<file path="src/rtl/alu_share_arbiter.sv">
// Round-robin arbiter sharing one add/AND datapath between two requesters.
// Each grant runs IDLE -> EXEC -> RESP; all outputs come straight from flops.
module alu_share_arbiter #(
    parameter int unsigned WIDTH = 4
) (
    input  logic             clk,
    input  logic             rst_n,
    input  logic             req0,
    input  logic [1:0]       op0,
    input  logic [WIDTH-1:0] a0,
    input  logic [WIDTH-1:0] b0,
    input  logic             req1,
    input  logic [1:0]       op1,
    input  logic [WIDTH-1:0] a1,
    input  logic [WIDTH-1:0] b1,
    output logic             gnt0,
    output logic             gnt1,
    output logic             rsp_valid,
    output logic             rsp_id,
    output logic [WIDTH-1:0] result,
    output logic             carry,
    output logic             busy
);

    typedef enum logic [1:0] {
        IDLE,
        EXEC,
        RESP
    } state_t;

    state_t           state, state_nxt;
    logic             grant;
    logic             win_id;
    logic             last_gnt;
    logic [1:0]       op_q;
    logic [WIDTH-1:0] a_q, b_q;
    logic             id_q;
    logic [WIDTH:0]   alu_sum;

    always_ff @(posedge clk or negedge rst_n) begin
        if (!rst_n) state <= IDLE;
        else        state <= state_nxt;
    end

    // On a tie the requester that was not granted last wins.
    always_comb begin
        state_nxt = state;
        grant     = 1'b0;
        win_id    = 1'b0;
        case (state)
            IDLE: begin
                if (req0 || req1) begin
                    grant     = 1'b1;
                    win_id    = (req0 && req1) ? ~last_gnt : req1;
                    state_nxt = EXEC;
                end
            end
            EXEC:    state_nxt = RESP;
            RESP:    state_nxt = IDLE;
            default: state_nxt = IDLE;
        endcase
    end

    always_comb begin
        alu_sum = '0;
        case (op_q)
            2'b00:   alu_sum = '0;
            2'b10:   alu_sum = {1'b0, a_q & b_q};
            default: alu_sum = {1'b0, a_q} + {1'b0, b_q};
        endcase
    end

    always_ff @(posedge clk or negedge rst_n) begin
        if (!rst_n) begin
            last_gnt  <= 1'b1;
            op_q      <= '0;
            a_q       <= '0;
            b_q       <= '0;
            id_q      <= 1'b0;
            gnt0      <= 1'b0;
            gnt1      <= 1'b0;
            rsp_valid <= 1'b0;
            rsp_id    <= 1'b0;
            result    <= '0;
            carry     <= 1'b0;
            busy      <= 1'b0;
        end else begin
            gnt0      <= grant && !win_id;
            gnt1      <= grant && win_id;
            rsp_valid <= (state == EXEC);
            busy      <= (state_nxt != IDLE);
            if (grant) begin
                last_gnt <= win_id;
                id_q     <= win_id;
                op_q     <= win_id ? op1 : op0;
                a_q      <= win_id ? a1 : a0;
                b_q      <= win_id ? b1 : b0;
            end
            if (state == EXEC) begin
                result <= alu_sum[WIDTH-1:0];
                carry  <= alu_sum[WIDTH];
                rsp_id <= id_q;
            end
        end
    end

endmodule

</file>
<file path="config.mk">
export PLATFORM = ihp-sg13g2
export DESIGN_NAME = alu_share_arbiter
export DESIGN_NICKNAME = d
export VERILOG_FILES = /design/src/rtl/alu_share_arbiter.sv
export SDC_FILE = /design/constraint.sdc
export NUM_CORES = 1
export LEC_CHECK = 0
export ABC_AREA = 1
export BUFFER_PORTS_ARGS = -buffer_cell sg13g2_buf_2
export CORE_MARGIN = 24
export CORE_UTILIZATION = 50
export DETAILED_ROUTE_END_ITERATION = 8
export PLACE_DENSITY = 0.78
export SLEW_MARGIN = 0
export SYNTH_ARGS = -nofsm -noshare
export SYNTH_HDL_FRONTEND = slang
export SYNTH_SLANG_ARGS = --single-unit
</file>
<file path="constraint.sdc">
create_clock -name clk -period 1.5 [get_ports clk]
set_clock_uncertainty 0.2 [all_clocks]
set_input_delay 0.225 -clock clk [delete_from_list [all_inputs] [get_ports clk]]
set_output_delay 0.225 -clock clk [all_outputs]
set_load 0.005 [all_outputs]
</file>
# Word level (Yosys, flattened, before mapping)
# Index checks and enable logic that the tools add are counted.
# word_totals
reg_bits	24
inputBits	24
out_inout_bits	10
word_cells	37
# classes
n_eq_ne	2
n_addsub	1
muxes	11
bitwise_logic	2
n_reduce_logical	8
# ops
op	n
$pmux 5 s2	1
$mux 4	2
$add 4x4->5	1
$mux 1	5
$and 4x4->4	1
$logic_not 2->1	2
$mux 2	2
$pmux 2 s2	1
$logic_and 1x1->1	3
$eq 2x1->1 const B	1
$eq 2x2->1 const B	1
$reduce_bool 2->1	1
$logic_not 1->1	1
$logic_or 1x1->1	1
$not 1->1	1

# Longest topological paths before layout
# logic_depth
depth_word	6
ltp_mapped	8
depth_no_buf	8

# Least setup slack after synthesis
# Ideal clock, no wire load.
# synth_path
kind	input to register
startpoint	input req0
endpoint	register op_q[0]
path_stages	7
arrival_ns	0.718
setup_slack_ns	0.460
path_buffers	2
cell_sequence	inv_2 > o21ai_1 > buf_4 > nor2b_2 > buf_8 > o21ai_1 > o21ai_1
# synth_via
elab_chain_len	5
word_cells_on_any_way	8
# synth_lines
item	line_no	rtl
start: declaration	8	input logic req0,
$logic_and 1x1->1	54	win_id = (req0 && req1) ? ~last_gnt : req1;
$mux 1	54	
$mux 1 *	52	if (req0 || req1) begin
$mux 1 *	50	case (state)
net win_id	33	logic win_id;
$mux 2 *	95	op_q <= win_id ? op1 : op0;
end signal: assignment	95	
end: declaration	35	logic [1:0] op_q;
# The timed path passes the listed nets; every way through them passes the cells marked *.
# A chain may end at the register's enable or synchronous reset.

==> impl_metrics.ini <==
[timing]
fmax_mhz = 779
relSlewSlack_pct = 86.3
rsz0062_at_grt = no
min_period_over_period_pct = 85.6
final-setup-viol-count = 0
final.min_clock_period_ns = 1.28
setup_tns_ns = 0
drv_slew = 0
hold_ws_ns = 0.0391
final-hold-violation-count = 0
tightest_slew_ns = 0.344
drv_fanout = 0

[worst_setup_path]
end_kind = flip-flop
path_max_fanout = 8
cp_common_cell = o21ai_1
r2r-start = rsp_valid$_DFF_PN0_
critPathArrivalTime_ns = 1.14
path_class = flip-flop to flip-flop
required_ns = 1.36
r2r_slack_ns = 0.22
cp-start-kind = flip-flop
max_stage_delay_ns = 0.21
cp_num_buf_inv = 2
regToRegEndpoint = a_q[0]$_DFFE_PN0P_
cp_slowest_cell = dfrbpq_1
path_delay_family = compound AO/OA/AOI/OAI gates
rr_worst_depth = 6
worstPathCellList = nor2_2 > o21ai_1 > inv_2 > buf_1 > o21ai_1 > o21ai_1

[placement]
place.gp.congestion = 0.519
hpwl_mm = 3.34
portBuffers = 33
dpl.cell_count = 162
dpl-instance-area_mm2 = 0.00234

[clocking]
clk_pin_slew_ns = 0.07
clock-root-buffer = buf_2
ctsResizeCount = 0
cts.sinks = 23
postCtsSetupBuffers = 0
ctsLongestPathBuffers = 2
numCtsBuffers = 5
hold_buffers = 0
clkLatencyLatePin_ns = 0.19
htreeDepth = 2
cts_tree = done

[yosys]
synth_top_area_share_pct = 56.1
yosysTopAreaCell = dfrbpq_1
yosysWarningCount = 1
syn_avg_cell_area_um2 = 16.3
syn-num-nets = 147
synthesis.area_mm2 = 0.00201
syn_inst = 123
yosysSeqAreaShare_pct = 56.1
synth.distinct_cells = 18
ys_ff_latch = 23
synthTopCellsByArea = dfrbpq_1, o21ai_1, nand2_1

[drt]
drt_wl_total_mm = 3.92
viasPerCell = 5.52
detail_route.iter0.violations = 73
vias = 928
final_antenna_net_count = 0
route.metal3.wl_mm = 1.59
metal2_length_mm = 2.27
drc = 0
metal4_wirelength_um = 47
wl_per_cell_um = 23.3
drtPass1Iterations = 4

[global_route]
grt_pass1_vias = 981
grt_pass1_wl_mm = 6.36
globalRoutemetal3Util_pct = 7.07
grt_antenna_before_repair = 0
top_usage_layer = Metal2
grt_usage_pct = 4.77
overflow = 0
grt_use_metal2_pct = 12.7
metal4_usage_pct = 0
grt_max_degree = 9

[floorplanning]
num_rows = 16
die_h_um = 111
ios = 34
n_tap_cell = 0
core_mm2 = 0.00383
fp.dieW_um = 111
initial_core_util_pct = 52.5
die-area_mm2 = 0.0124

[power]
p_leak_nw = 99.7
powerDensity_mw_per_mm2 = 960
vdd_drop_max_uv = 34100

[min_path]
hold_path.class = primary input to asynchronous set/reset pin

[final_layout]
layout-drive-gt1-share_pct = 28.0
fin_util_pct = 62.3
final_cells = 168
stdcell_area_mm2 = 0.00239
fill_cells = 218
syn_to_final_growth_pct = 18.8
nets = 193
n_antenna_cell = 0

[run]
drv_cap = 0

[status]
status = finished, final reports clean
==> cells in the mapped netlist <==
cell and count:
nor2_2 1, inv_2 2, nand3_1 3, nor2_1 13, o21ai_1 26, buf_2 1
a21oi_1 8, mux2_1 1, xor2_1 3, nand2_2 3, nor2b_2 2, nand2_1 17
dfrbpq_1 23, buf_4 2, buf_8 1, a22oi_1 3, a21o_1 2, inv_1 12
==> power by group <==
part	internal, mW	switching (mW)	total, mW
Combinational	0.338	0.421	0.759
Sequential	1.23	0.114	1.35
Clock	0.0686	0.119	0.187
==> worst max path at each step <==
| stage | startpoint | to | slack (ns) | cells after the start |
|---|---|---|---|---|
| floorplan | req0 | op_q[0]$_DFFE_PN0P_ | 0.46 | 7 |
| global placement | req0 | a_q[2]$_DFFE_PN0P_ | 0.28 | 6 |
| detailed placement | req0 | a_q[0]$_DFFE_PN0P_ | 0.15 | 6 |
| CTS | rsp_valid$_DFF_PN0_ | a_q[0]$_DFFE_PN0P_ | 0.21 | 6 |
| global route | rsp_valid$_DFF_PN0_ | a_q[0]$_DFFE_PN0P_ | 0.08 | 6 |
| finish | rsp_valid$_DFF_PN0_ | a_q[0]$_DFFE_PN0P_ | 0.22 | 6 |
==> routing by layer <==
metal	up-vias	share of wire, %
Metal1	515	-
Metal3	13	41
Metal5	-	0.18
Metal4	2	1.2
Metal2	398	58
==> flip-flops by register name, summed over array words and instances (netlist names) <==
| signal | count |
|---|---|
| a_q | 4 |
| id_q | 1 |
| rsp_valid | 1 |
| result | 4 |
| busy | 1 |
| rsp_id | 1 |
| state | 1 |
| last_gnt | 1 |
| carry | 1 |
| op_q | 2 |
| gnt1 | 1 |
| b_q | 4 |
| gnt0 | 1 |
==> cell families (layout without fill, tap and decap cells) <==
| logic type | count (synthesis) | count (layout) | share of synthesized area [%] |
|---|---|---|---|
| and+or+nand+nor | 39 | 39 | 15.6 |
| muxes | 1 | 1 | 0.903 |
| AOI/OAI and AO/OA | 39 | 39 | 18.2 |
| DFF | 23 | 23 | 56.1 |
| xor gates and xnor gates | 3 | 3 | 2.17 |
| buffers and inverters | 18 | 63 | 7.04 |
==> cell usage in the layout (no fill, tap or decap), drive strengths merged <==
cell type / instances
xor2: 3
o21ai: 26
nor2: 14
nor2b: 2
buf: 48
nand2: 20
mux2: 1
dfrbpq: 23
nand3: 3
a21o: 2
a21oi: 8
a22oi: 3
inv: 15
==> cell type report <==
cell class / instances / area [um^2] / share of cell area (%)
clock buffers: 5 / 45.4 / 1.90
clock inverters: 1 / 5.44 / 0.228
inverters: 14 / 79.8 / 3.34
multi-input cells: 82 / 742 / 31.1
flip-flops and latches: 23 / 1130 / 47.2
repair buffers: 43 / 388 / 16.3
==> per-stage QoR <==
stage	setup WS, ns	power [mW]
finish	0.216	2.29
detailed placement	0.148	2.13
CTS	0.211	2.31
floorplan	0.460	1.86
global placement	0.279	2.08
global route	0.0756	2.47
Power figures use the tool's default switching activity.
